===== src/rtl/nes_pad_reader_if.sv =====
// Downstream FIFO write port of the NES pad reader.
interface nes_pad_reader_if;
  logic        fifo_full;
  logic        fifo_wrreq;
  logic [15:0] fifo_data;

  modport master (input fifo_full, output fifo_wrreq, output fifo_data);
  modport slave  (output fifo_full, input fifo_wrreq, input fifo_data);
endinterface


===== src/rtl/nes_pad_reader.sv =====
// Polls two NES controllers (4021 shift registers) and pushes {pad1, pad0}
// button bytes into a downstream FIFO, counting words dropped while full.
module nes_pad_reader #(
  parameter int unsigned HALF_DIV = 300,
  parameter int unsigned POLL_DIV = 833333
) (
  input  logic                     sysclk,
  input  logic                     reset,
  input  logic                     pad0_data,
  input  logic                     pad1_data,
  output logic                     pad_latch,
  output logic                     pad_clk,
  nes_pad_reader_if.master         fifo,
  output logic [15:0]              pad_state,
  output logic [7:0]               drop_count
);

  localparam int unsigned HW = $clog2(2 * HALF_DIV);
  localparam int unsigned PW = $clog2(POLL_DIV);
  localparam logic [HW-1:0] LATCH_LEN   = HW'(2 * HALF_DIV - 1);
  localparam logic [HW-1:0] HALF_LEN    = HW'(HALF_DIV - 1);
  localparam logic [PW-1:0] POLL_RELOAD = PW'(POLL_DIV - 1);

  typedef enum logic [2:0] {IDLE, LATCH, BIT_LO, BIT_HI, PUSH} state_e;

  state_e        state_q;
  logic [1:0]    sync0_q, sync1_q;
  logic [PW-1:0] poll_q;
  logic [HW-1:0] cnt_q;
  logic [2:0]    bit_q;
  logic [7:0]    sh0_q, sh1_q;
  logic          latch_q, clk_q;
  logic [15:0]   data_q, pad_state_q;
  logic [7:0]    drop_q;

  logic          poll_start;
  logic [7:0]    sh0_d, sh1_d;

  assign poll_start = (poll_q == '0);
  // Pads are active-low; invert after synchronizing so pressed reads as 1.
  assign sh0_d      = {sh0_q[6:0], ~sync0_q[1]};
  assign sh1_d      = {sh1_q[6:0], ~sync1_q[1]};

  always_ff @(posedge sysclk) begin
    if (!reset) begin
      state_q     <= IDLE;
      sync0_q     <= '1;
      sync1_q     <= '1;
      poll_q      <= '0;
      cnt_q       <= '0;
      bit_q       <= '0;
      sh0_q       <= '0;
      sh1_q       <= '0;
      latch_q     <= 1'b0;
      clk_q       <= 1'b0;
      data_q      <= '0;
      pad_state_q <= '0;
      drop_q      <= '0;
    end else begin
      sync0_q <= {sync0_q[0], pad0_data};
      sync1_q <= {sync1_q[0], pad1_data};
      poll_q  <= poll_start ? POLL_RELOAD : poll_q - 1'b1;

      case (state_q)
        IDLE: begin
          if (poll_start) begin
            state_q <= LATCH;
            cnt_q   <= LATCH_LEN;
            bit_q   <= '0;
            latch_q <= 1'b1;
          end
        end
        LATCH: begin
          if (cnt_q == '0) begin
            state_q <= BIT_LO;
            cnt_q   <= HALF_LEN;
            latch_q <= 1'b0;
          end else begin
            cnt_q <= cnt_q - 1'b1;
          end
        end
        BIT_LO: begin
          if (cnt_q == '0) begin
            sh0_q <= sh0_d;
            sh1_q <= sh1_d;
            if (bit_q == 3'd7) begin
              // Word is loaded on PUSH entry so it is already valid with the strobe.
              state_q <= PUSH;
              data_q  <= {sh1_d, sh0_d};
            end else begin
              state_q <= BIT_HI;
              cnt_q   <= HALF_LEN;
              clk_q   <= 1'b1;
            end
          end else begin
            cnt_q <= cnt_q - 1'b1;
          end
        end
        BIT_HI: begin
          if (cnt_q == '0) begin
            state_q <= BIT_LO;
            cnt_q   <= HALF_LEN;
            clk_q   <= 1'b0;
            bit_q   <= bit_q + 3'd1;
          end else begin
            cnt_q <= cnt_q - 1'b1;
          end
        end
        PUSH: begin
          state_q     <= IDLE;
          pad_state_q <= {sh1_q, sh0_q};
          if (fifo.fifo_full && (drop_q != 8'hFF)) begin
            drop_q <= drop_q + 8'd1;
          end
        end
        default: state_q <= IDLE;
      endcase
    end
  end

  assign pad_latch       = latch_q;
  assign pad_clk         = clk_q;
  assign fifo.fifo_wrreq = (state_q == PUSH) && !fifo.fifo_full;
  assign fifo.fifo_data  = data_q;
  assign pad_state       = pad_state_q;
  assign drop_count      = drop_q;

endmodule

===== src/flat_wrapper.sv =====
// flat-port wrapper written by rule: the top's interface ports become plain ports
module nes_pad_reader_flat 
#(
  parameter int unsigned HALF_DIV = 300,
  parameter int unsigned POLL_DIV = 833333
)
  (sysclk, reset, pad0_data, pad1_data, pad_latch, pad_clk, pad_state, drop_count, fifo_fifo_full, fifo_fifo_wrreq, fifo_fifo_data);
  nes_pad_reader_if fifo_i ();
  input  logic sysclk;
  input  logic reset;
  input  logic pad0_data;
  input  logic pad1_data;
  output logic pad_latch;
  output logic pad_clk;
  output logic [15:0] pad_state;
  output logic [7:0] drop_count;
  input wire logic [$bits(fifo_i.fifo_full)-1:0] fifo_fifo_full;
  output wire logic [$bits(fifo_i.fifo_wrreq)-1:0] fifo_fifo_wrreq;
  output wire logic [$bits(fifo_i.fifo_data)-1:0] fifo_fifo_data;
  assign fifo_i.fifo_full = fifo_fifo_full;
  assign fifo_fifo_wrreq = fifo_i.fifo_wrreq;
  assign fifo_fifo_data = fifo_i.fifo_data;
  nes_pad_reader #(.HALF_DIV(HALF_DIV), .POLL_DIV(POLL_DIV)) u_core (.sysclk(sysclk), .reset(reset), .pad0_data(pad0_data), .pad1_data(pad1_data), .pad_latch(pad_latch), .pad_clk(pad_clk), .fifo(fifo_i), .pad_state(pad_state), .drop_count(drop_count));
endmodule

===== config.mk =====
export PLATFORM = ihp-sg13g2
export DESIGN_NAME = nes_pad_reader_flat
export DESIGN_NICKNAME = d
export VERILOG_FILES = /design/src/rtl/nes_pad_reader_if.sv /design/src/rtl/nes_pad_reader.sv /design/src/flat_wrapper.sv
export SDC_FILE = /design/constraint.sdc
export NUM_CORES = 1
export LEC_CHECK = 0
export BUFFER_PORTS_ARGS = -buffer_cell sg13g2_buf_2
export CORE_ASPECT_RATIO = 0.5
export CORE_MARGIN = 20
export CORE_UTILIZATION = 40
export DETAILED_ROUTE_END_ITERATION = 8
export PLACE_DENSITY = 0.7
export SKIP_CTS_REPAIR_TIMING = 1
export SLEW_MARGIN = 20
export SYNTH_ARGS = -nofsm -noshare
export SYNTH_HDL_FRONTEND = slang
export SYNTH_SLANG_ARGS = --single-unit

===== constraint.sdc =====
create_clock -name sysclk -period 1.7 [get_ports sysclk]
set_clock_uncertainty 0.05 [all_clocks]
set_input_delay 0.34 -clock sysclk [delete_from_list [all_inputs] [get_ports sysclk]]
set_output_delay 0.34 -clock sysclk [all_outputs]
set_load 0.02 [all_outputs]

===== ihp-sg13g2_excerpts/config.mk =====
# Some lines of ihp-sg13g2/config.mk
# A value set with ?= is a default, which the design's own settings replace.
export DONT_USE_CELLS += \
sg13g2_lgcp_1 \
sg13g2_sighold \
sg13g2_slgcp_1 \
sg13g2_dfrbp_2
export IO_PLACER_V ?= Metal2
export IO_PLACER_H ?= Metal3
export CORE_MARGIN ?= 17.5
export PLACE_DENSITY ?= 0.65
export MIN_ROUTING_LAYER    ?= Metal2
export MAX_ROUTING_LAYER    ?= Metal5

===== ihp-sg13g2_excerpts/tech.lef =====
# Some lines of ihp-sg13g2/lef/sg13g2_tech.lef
LAYER Metal2
  TYPE ROUTING ;
  DIRECTION VERTICAL ;
  PITCH 0.48 ;
  WIDTH 0.20 ;
END Metal2
LAYER Metal3
  TYPE ROUTING ;
  DIRECTION HORIZONTAL ;
  PITCH 0.42 ;
  WIDTH 0.20 ;
END Metal3
LAYER Metal4
  TYPE ROUTING ;
  DIRECTION VERTICAL ;
  PITCH 0.48 ;
  WIDTH 0.20 ;
END Metal4
LAYER Metal5
  TYPE ROUTING ;
  DIRECTION HORIZONTAL ;
  PITCH 0.42 ;
  WIDTH 0.20 ;
END Metal5
# Some lines of ihp-sg13g2/lef/sg13g2_stdcell.lef
SITE CoreSite
  CLASS CORE ;
  SIZE 0.48 BY 3.78 ;
END CoreSite

===== ihp-sg13g2_excerpts/setRC.tcl =====
# Some lines of ihp-sg13g2/setRC.tcl
# Resistance in kohm and capacitance in pF, per um of wire. Final timing uses extracted values instead.
set_layer_rc -layer Metal2 -resistance 2.53519E-03 -capacitance 1.69121E-04
set_layer_rc -layer Metal3 -resistance 1.54329E-03 -capacitance 1.82832E-04
set_layer_rc -layer Metal4 -resistance 6.31424E-04 -capacitance 1.66454E-04
set_layer_rc -layer Metal5 -resistance 6.84051E-04 -capacitance 8.57431E-05
set_wire_rc -signal -resistance 2.07259E-03 -capacitance 1.73072E-04
set_wire_rc -clock -resistance 2.48603E-03 -capacitance 1.44812E-04

===== ihp-sg13g2_excerpts/cells.lib =====
/* An excerpt, not the whole library; the values are those that the flow read. Cells: for some kinds
   of gate, the type with the most instances after synthesis (run 1). Some cells of the worst setup
   path after layout (run 1) are included. Delay tables are given for some arcs of that path, cut to
   the rows and columns near its slews and loads. Everything else is left out. */
/* ihp-sg13g2/lib/sg13g2_stdcell_typ_1p20V_25C.lib */
library (sg13g2_stdcell_typ_1p20V_25C) {
  delay_model : table_lookup;
  capacitive_load_unit (1,pf);
  leakage_power_unit : "1pW";
  time_unit : "1ns";
  voltage_unit : "1V";
  input_threshold_pct_fall : 50;
  input_threshold_pct_rise : 50;
  nom_temperature : 25;
  nom_voltage : 1.2;
  output_threshold_pct_fall : 50;
  output_threshold_pct_rise : 50;
  slew_lower_threshold_pct_fall : 20;
  slew_lower_threshold_pct_rise : 20;
  slew_upper_threshold_pct_fall : 80;
  slew_upper_threshold_pct_rise : 80;
  operating_conditions (sg13g2_stdcell_typ_1p20V_25C) {
    process : 1;
    temperature : 25;
    voltage : 1.2;
  }
  lu_table_template (TIMING_DELAY_7x7ds1) {
    variable_1 : input_net_transition;
    variable_2 : total_output_net_capacitance;
  }
  cell (sg13g2_a21oi_1) {
    area : 9.072;
    cell_leakage_power : 114.477;
    pin (Y) {
      direction : "output";
      function : "!((A1*A2)+B1)";
    }
    pin (A1) {
      direction : "input";
      capacitance : 0.00301392;
      rise_capacitance : 0.00298592;
      fall_capacitance : 0.00304192;
    }
    pin (A2) {
      direction : "input";
      capacitance : 0.00304949;
      rise_capacitance : 0.00309582;
      fall_capacitance : 0.00300316;
    }
    pin (B1) {
      direction : "input";
      capacitance : 0.00287829;
      rise_capacitance : 0.0029488;
      fall_capacitance : 0.00280779;
    }
  }
  cell (sg13g2_buf_1) {
    area : 7.2576;
    pin (X) {
      direction : "output";
      function : "A";
      timing () {
        related_pin : "A";
        timing_sense : positive_unate;
        timing_type : combinational;
        cell_rise (TIMING_DELAY_7x7ds1) {
          index_1 ("0.0966, 0.174, 0.3294");
          index_2 ("0.001, 0.0234, 0.039");
          values ( \
            "0.0829743, 0.149228, 0.192875", \
            "0.103788, 0.170779, 0.214343", \
            "0.132908, 0.202704, 0.246186" \
          );
        }
      }
    }
    pin (A) {
      direction : "input";
      capacitance : 0.00226339;
      rise_capacitance : 0.00229273;
      fall_capacitance : 0.00223405;
    }
  }
  cell (sg13g2_dfrbpq_1) {
    area : 48.9888;
    cell_leakage_power : 510.516;
    pin (Q) {
      direction : "output";
      function : "IQ";
    }
    pin (CLK) {
      direction : "input";
      capacitance : 0.00276968;
      rise_capacitance : 0.00296935;
      fall_capacitance : 0.00253673;
    }
    pin (D) {
      direction : "input";
      capacitance : 0.00141962;
      rise_capacitance : 0.00140953;
      fall_capacitance : 0.00142972;
    }
    pin (RESET_B) {
      direction : "input";
      capacitance : 0.00508666;
      rise_capacitance : 0.00509659;
      fall_capacitance : 0.00507838;
    }
    ff (IQ,IQN) {
      clear : "RESET_B'";
      clocked_on : "CLK";
      next_state : "D";
    }
  }
  cell (sg13g2_nand2_1) {
    area : 7.2576;
    cell_leakage_power : 81.2456;
    pin (Y) {
      direction : "output";
      function : "!(A*B)";
    }
    pin (A) {
      direction : "input";
      capacitance : 0.00288593;
      rise_capacitance : 0.00292764;
      fall_capacitance : 0.00284422;
    }
    pin (B) {
      direction : "input";
      capacitance : 0.00297812;
      rise_capacitance : 0.00309603;
      fall_capacitance : 0.0028602;
    }
  }
  cell (sg13g2_nand2b_1) {
    area : 9.072;
    pin (Y) {
      direction : "output";
      function : "!(!A_N*B)";
      timing () {
        related_pin : "A_N";
        timing_sense : positive_unate;
        timing_type : combinational;
        cell_rise (TIMING_DELAY_7x7ds1) {
          index_1 ("0.0966, 0.174, 0.3294");
          index_2 ("0.001, 0.0234");
          values ( \
            "0.0854411, 0.151485", \
            "0.106475, 0.173123", \
            "0.136113, 0.205001" \
          );
        }
      }
    }
    pin (A_N) {
      direction : "input";
      capacitance : 0.00224218;
      rise_capacitance : 0.0022721;
      fall_capacitance : 0.00221226;
    }
    pin (B) {
      direction : "input";
      capacitance : 0.00302537;
      rise_capacitance : 0.00314371;
      fall_capacitance : 0.00290704;
    }
  }
  cell (sg13g2_nor3_2) {
    area : 16.3296;
    pin (Y) {
      direction : "output";
      function : "!(A+B+C)";
      timing () {
        related_pin : "B";
        timing_sense : negative_unate;
        timing_type : combinational;
        cell_rise (TIMING_DELAY_7x7ds1) {
          index_1 ("0.0186, 0.0966");
          index_2 ("0.001, 0.0468");
          values ( \
            "0.0646975, 0.269395", \
            "0.0892436, 0.298488" \
          );
        }
      }
    }
    pin (A) {
      direction : "input";
      capacitance : 0.00575969;
      rise_capacitance : 0.00569391;
      fall_capacitance : 0.00582547;
    }
    pin (B) {
      direction : "input";
      capacitance : 0.0057518;
      rise_capacitance : 0.00575015;
      fall_capacitance : 0.00575344;
    }
    pin (C) {
      direction : "input";
      capacitance : 0.00557185;
      rise_capacitance : 0.00574315;
      fall_capacitance : 0.00540054;
    }
  }
  cell (sg13g2_or3_1) {
    area : 12.7008;
    pin (X) {
      direction : "output";
      function : "(A+B+C)";
      timing () {
        related_pin : "B";
        timing_sense : positive_unate;
        timing_type : combinational;
        cell_fall (TIMING_DELAY_7x7ds1) {
          index_1 ("0.0186, 0.0966, 0.174, 0.3294");
          index_2 ("0.001, 0.0234");
          values ( \
            "0.128107, 0.203094", \
            "0.156272, 0.231527", \
            "0.177169, 0.254006", \
            "0.209146, 0.28931" \
          );
        }
      }
    }
    pin (A) {
      direction : "input";
      capacitance : 0.00259423;
      rise_capacitance : 0.00260481;
      fall_capacitance : 0.00258366;
    }
    pin (B) {
      direction : "input";
      capacitance : 0.00252763;
      rise_capacitance : 0.00256438;
      fall_capacitance : 0.00249088;
    }
    pin (C) {
      direction : "input";
      capacitance : 0.00240308;
      rise_capacitance : 0.00249939;
      fall_capacitance : 0.00230678;
    }
  }
}

# Use of the excerpt's cells after synthesis (run 1)
# cell n total_area_um2
set synth_cell_usage {}
lappend synth_cell_usage {dfrbpq_1 98 4800.9}
lappend synth_cell_usage {nand2_1 53 384.7}
lappend synth_cell_usage {a21oi_1 48 435.5}
lappend synth_cell_usage {nand2b_1 27 244.9}
lappend synth_cell_usage {buf_1 17 123.4}
lappend synth_cell_usage {nor3_2 3 49.0}
lappend synth_cell_usage {or3_1 3 38.1}
lappend synth_cell_usage {{other types (29)} 249 2638.1}
lappend synth_cell_usage {{all cells} 498 8714.5}

# Slew, load and delay along the final worst setup path (run 1)
# Extracted parasitics: loads include the wires, and delays are computed at the effective capacitance, not at the whole load.
dict set report layout_path_start {
  path_type {register to register}
  launch_clk_at_ns 0.2963
}
# cell arc edges input_wire_delay_ns input_slew_ns load_pF arc_delay_ns
set layout_arcs {}
lappend layout_arcs {dfrbpq_1 {CLK -> Q} {rise -> fall} 0.0000 0.0300 0.0266 0.2214}
lappend layout_arcs {or4_1 {A -> X} {fall -> fall} 0.0004 0.0871 0.0213 0.2880}
lappend layout_arcs {or3_1 {B -> X} {fall -> fall} 0.0002 0.1051 0.0138 0.2016}
lappend layout_arcs {nor3_2 {B -> Y} {fall -> rise} 0.0002 0.0666 0.0430 0.2694}
lappend layout_arcs {buf_1 {A -> X} {rise -> rise} 0.0015 0.3011 0.0298 0.2145}
lappend layout_arcs {nand2b_1 {A_N -> Y} {rise -> rise} 0.0002 0.1285 0.0044 0.1041}
lappend layout_arcs {a21oi_1 {A2 -> Y} {rise -> fall} 0.0000 0.0423 0.0036 0.0639}
dict set report layout_capture {
  t_arrival_ns 1.6617
  t_required_ns 1.8221
  slack_ns 0.1605
}

==> flow_summary.toml, run 1 <==
[run_status]
status = "finished, violations left"
violations = "max-fanout violations"

[logic_synthesis]
synth-seq-cells = 98
yosysUniqueCellTypes = 36
mappedNetlistArea_um2 = 8715
synth_flop_cell = "dfrbpq_1"
syn_area_per_cell_um2 = 17.50
synthCells = 498
yosysSeqAreaShare_pct = 55.09
synth_warnings = 1

[worst_setup_path]
worst-path-buf-inv = 1
crit_path_start_kind = "register"
r2r_start = "u_core.cnt_q[0]"
crit_fanout = 8
path_cells = "or4_1, or3_1, nor3_2, buf_1, nand2b_1, a21oi_1"
slowest_delay_ns = 0.29
rr_worst_depth = 6
worstPathArrival_ns = 1.66
slowest_stage = "or4_1"
path_delay_family = "simple AND/OR/NAND/NOR gates"
r2r_slack_ns = 0.16
crit_type = "register to register"
cp.required_ns = 1.82
crit_path_end_kind = "register"
rr_endpoint = "u_core.sh0_q[6]"

[detailed_routing]
wl_per_cell_um = 21.70
vias = 3683
drt_iter0_drc = 151
drtAntennaViolNets = 0
vias_per_cell = 5.440
wirelength_um = 14690
dr.pass1.iters = 4
drcViolationCount = 0

[timing]
finalSetupViolCount = 0
tns_ns = 0
post-route-period-util_pct = 90.56
setup_ws_ns = 0.1605
post-route-min-period_ns = 1.540
hold_viol = 0
slew_headroom_pct = 82.19
tightest_slew_ns = 0.4465
fmax_mhz = 649.5
drv_fanout = 1
holdWs_ns = 0.1653
rsz0062_at_grt = "no"
maxSlewViolCount = 0

[floorplanning]
die_w_um = 248.7
pin_count = 48
nWellTaps = 0
core_area_um2 = 20470
die_y_um = 144.4
start_util_pct = 42.56
die_area_um2 = 35910
rows = 26

[hold_path]
min-delay-start = "pad0_data"
hold_class = "input port to register"
hold_depth = 2
hold_end = "u_core.sync0_q[0]"

[layout]
ff_latch_area_um2 = 4801
drive_above_1_share_pct = 11.67
diodes = 0
fin_area_um2 = 10570
fill_cells = 1139
nNetsFinal = 670
multi_input_area_um2 = 3442
syn2layout_area_growth_pct = 21.26

[clocking]
cts_tree = "done"
cts.sinks = 98
cts_buffers = 17
htreeDepth = 4
clock_path_buffers = 2
clock_latency_ns = 0.30
cts-root-buf = "buf_8"
path_clk_slew_ns = 0.03

[grt]
overflow = 0
gr-usage-all-layers_pct = 5.651
metal2_usage_pct = 14.22
top_usage_layer = "Metal2"
antenna_found_initial = 0
grt_pass1_vias = 3893
globalRoutemetal3Util_pct = 8.940
grt_first_pass_wirelength_um = 24340
metal4_usage_pct = 0
grt_max_degree = 17

[place]
port-buffer-count = 47
detailed_place_hpwl_um = 11150
gp_congestion = 0.4739
placed_cell_area_um2 = 9738
place_ws_ns = 0.1808

[job]
cap_violations = 0

[pwr]
powerDensity_nw_per_um2 = 709.1
p_leak_uw = 0.6761
vdd_ir_drop_max_v = 0.01338
total_power_uw = 7493
[per-stage QoR]
stage          utilization, %  std cells
2_1_floorplan               -        595
3_3_place_gp            47.56        646
3_5_place_dp            47.56        646
4_1_cts                 51.60        677
5_1_grt                 51.61        677
6_report                51.61        677
[worst reg2reg max path, stage by stage (launching register included)]
cell	delay, ns
dfrbpq_1	0.22
or4_1	0.29
or3_1	0.20
nor3_2	0.27
buf_1	0.22
nand2b_1	0.10
a21oi_1	0.06
[Yosys cell counts, types with 4 or more instances]
cell type  count  area (um^2)
o21ai_1       21        190.5
or2_1          7        63.50
nand3_1       24        217.7
dfrbpq_1      98         4801
buf_8          4        94.35
nor2b_1        7        63.50
nor2_1        48        348.4
buf_1         17        123.4
nand2_1       53        384.7
xor2_1         5        72.58
nand3b_1       4        50.80
xnor2_1       10        145.2
nor4_1         9        97.98
a21oi_1       48        435.5
buf_4          9        130.6
nor3_1        15        136.1
inv_1         12        65.32
nand2b_1      27        244.9
and2_1        23        208.7
or4_1          7        101.6
buf_2          6        54.43
mux2_1        17        308.4
[registers in the layout (all words and copies together), names as in the netlist, 8 cells and up]
signal	count
u_core.poll_q	20
u_core.sh1_q	8
u_core.pad_state	16
u_core.drop_count	8
u_core.fifo.fifo_data	16
u_core.cnt_q	10
u_core.sh0_q	8
[cell families (layout without fill, tap and decap cells)]
logic type,Yosys count,in the layout,share of synthesized area (%)
DFF,98,98,55.09
other,1,98,0.08328
muxes,17,17,3.539
xor gates and xnor gates,15,15,2.498
and+or+nand+nor,241,241,24.86
buffers and inverters,48,130,5.372
AOI/OAI and AO/OA,78,78,8.556
[worst max-delay path by stage]
| stage | start | to | slack (ns) | depth (start not counted) |
|---|---|---|---|---|
| floorplan | u_core.cnt_q[0] | u_core.sh1_q[6] | 0.32 | 9 |
| global placement | u_core.cnt_q[0] | u_core.sh1_q[3] | 0.19 | 6 |
| detailed placement | u_core.cnt_q[0] | u_core.sh1_q[2] | 0.18 | 6 |
| CTS | u_core.state_q[1] | fifo_fifo_wrreq | 0.09 | 5 |
| global route | u_core.poll_q[11] | u_core.cnt_q[6] | 0.04 | 6 |
| finish | u_core.cnt_q[0] | u_core.sh0_q[6] | 0.16 | 6 |
[layout make-up]
type | count | share of cell area, %
inverter | 12 | 0.6181
timing repair buffer | 87 | 6.834
sequential | 98 | 45.43
clock buffer | 17 | 7.091
tie | 98 | 6.731
clock inverter | 14 | 0.7212
multi-input combinational | 351 | 32.57
[placed cells by master (no fill, tap or decap)]
master	n
nor2_1	47
xor2_1	5
or4_1	7
dfrbpq_1	98
mux2_1	17
buf_1	37
buf_8	1
a21oi_1	48
nand3_1	24
tiehi	98
buf_2	50
a21oi_2	2
nor2_2	2
a21o_1	2
xnor2_1	10
nand4_1	3
nand2_1	53
or2_1	7
a22oi_1	2
inv_1	26
or3_1	3
nor3_2	3
nand2b_1	27
or3_2	1
nor4_1	9
and2_1	23
nand3b_1	4
nor2b_1	7
buf_16	16
o21ai_1	21
a221oi_1	3
nor3_1	15
nor4_2	3
and4_1	1
or2_2	1
and3_1	1
[routing by layer]
metal	wire length, um	vias up
Metal5	0	-
Metal4	141	0
Metal3	6098	40
Metal2	8453	1634
Metal1	-	2009
[power breakdown]
part           total (uW)  switching, uW  internal [uW]
clock                2140            711           1430
sequential           3700            161           3540
combinational        1640            980            664
total                7490           1850           5640
Note: power is estimated with default switching activity, not from simulation.
==> run 2, diff against run 1 <==
Settings changed: CORE_UTILIZATION 40 to 45, PLACE_DENSITY 0.7 to 0.76.
==> flow_summary.toml, run 2 (same netlist as run 1, synthesis figures left out) <==
[detailed_routing]
drt_iter0_drc = 160
drcViolationCount = 0
vias = 3721
drtAntennaViolNets = 0
vias_per_cell = 5.456
dr.pass1.iters = 4
wl_per_cell_um = 21.85
wirelength_um = 14900

[floorplanning]
rows = 25
start_util_pct = 46.97
die_y_um = 138.4
die_w_um = 236.8
nWellTaps = 0
core_area_um2 = 18550
pin_count = 48
die_area_um2 = 32770

[worst_setup_path]
slowest_delay_ns = 0.31
crit_path_start_kind = "register"
path_delay_family = "simple AND/OR/NAND/NOR gates"
crit_cells = 7
worstPathArrival_ns = 1.69
worst-path-buf-inv = 2
r2r_slack_ns = 0.14
crit_fanout = 6
rr_worst_depth = 7
r2r_start = "u_core.cnt_q[4]"
crit_path_end_kind = "register"
cp.required_ns = 1.83
crit_type = "register to register"
rr_endpoint = "u_core.fifo.fifo_data[13]"
slowest_stage = "or4_1"
path_cells = "or4_1, nor2_2, nand4_1, buf_1, buf_1, mux2_1, and2_1"
crit_path_frequent_cell = "buf_1"

[hold_path]
hold_end = "u_core.sync0_q[0]"
min-delay-start = "pad0_data"
hold_class = "input port to register"
hold_depth = 2

[place]
detailed_place_hpwl_um = 11270
place_ws_ns = 0.05618
port-buffer-count = 47
gp_congestion = 0.4861

[timing]
rsz0062_at_grt = "no"
post-route-min-period_ns = 1.562
tns_ns = 0
tightest_slew_ns = 0.4324
fmax_mhz = 640.0
post-route-period-util_pct = 91.91
drv_fanout = 1
slew_headroom_pct = 82.76
setup_ws_ns = 0.1375
maxSlewViolCount = 0
hold_viol = 0
finalSetupViolCount = 0

[layout]
syn2layout_area_growth_pct = 22.01
fill_cells = 982
drive_above_1_share_pct = 11.73
diodes = 0
top_register = "u_core.poll_q"
largest_register_ffs = 20
nNetsFinal = 675
layout_common_cells = "98 x dfrbpq_1, 98 x tiehi, 53 x nand2_1"

[run_status]
violations = "max-fanout violations"
status = "finished, violations left"

[clocking]
clock_path_buffers = 2
htreeDepth = 4
cts_buffers = 17
cts_tree = "done"
cts.sinks = 98
clock_latency_ns = 0.30
path_clk_slew_ns = 0.03
cts-root-buf = "buf_8"

[grt]
grt_max_degree = 17
grt_first_pass_wirelength_um = 23670
antenna_found_initial = 0
overflow = 0
gr-usage-all-layers_pct = 6.138
grt_pass1_vias = 3768

[pwr]
vdd_ir_drop_max_v = 0.03941
powerDensity_nw_per_um2 = 704.9
p_leak_uw = 0.5537

[job]
cap_violations = 0
run 2: cell types whose count changed in the layout (fill, tap and decap cells not counted):
cell    change
buf_1       +3
buf_8       +2
nor2_1      +1
nor2_2      -1
run 2: layout make-up:
class	instances	area (um^2)	area share (%)
sequential	98	4801	45.15
multi-input combinational	351	3438	32.34
timing repair buffer	92	791.1	7.440
clock buffer	17	749.3	7.048
tie	98	711.2	6.689
clock inverter	14	76.20	0.7167
inverter	12	65.32	0.6143
run 2: worst register-to-register path: stages, from the launching register on:
cell	delay, ns
dfrbpq_1	0.21
or4_1	0.31
nor2_2	0.15
nand4_1	0.14
buf_1	0.15
buf_1	0.18
mux2_1	0.17
and2_1	0.09
run 2: how the worst max path moves through the flow:
stage,end,from
6_report,u_core.fifo.fifo_data[13],u_core.cnt_q[4]
4_1_cts,u_core.sh1_q[5],u_core.cnt_q[4]
5_1_grt,u_core.poll_q[1],u_core.poll_q[0]
2_1_floorplan,u_core.sh1_q[6],u_core.cnt_q[0]
3_5_place_dp,u_core.sh1_q[5],u_core.cnt_q[4]
3_3_place_gp,u_core.poll_q[7],u_core.poll_q[0]
run 2: where the power goes:
group          switching (uW)  internal [uW]
Clock                     705           1430
Combinational             975            668
Sequential                169           3540
run 2: per-layer routing:
metal / vias up / global-route usage (%) / wire [um]
Metal1: 2015 / - / -
Metal2: 1644 / 15.35 / 8569
Metal3: 62 / 9.763 / 6040
Metal4: 0 / 0 / 292
Metal5: - / 0 / 0
run 2: per-stage QoR:
step	std cells	hold WS (ns)	total power (uW)	util, %	instance area (um^2)
6_report	682	0.1564	7495	57.31	10630
5_1_grt	682	0.1314	7805	57.31	10630
4_1_cts	680	0.1376	7499	57.14	10600
3_5_place_dp	649	0.2074	5342	52.69	9776
3_3_place_gp	647	0.2049	5296	52.62	9761
2_1_floorplan	595	0.2026	5135	-	9419
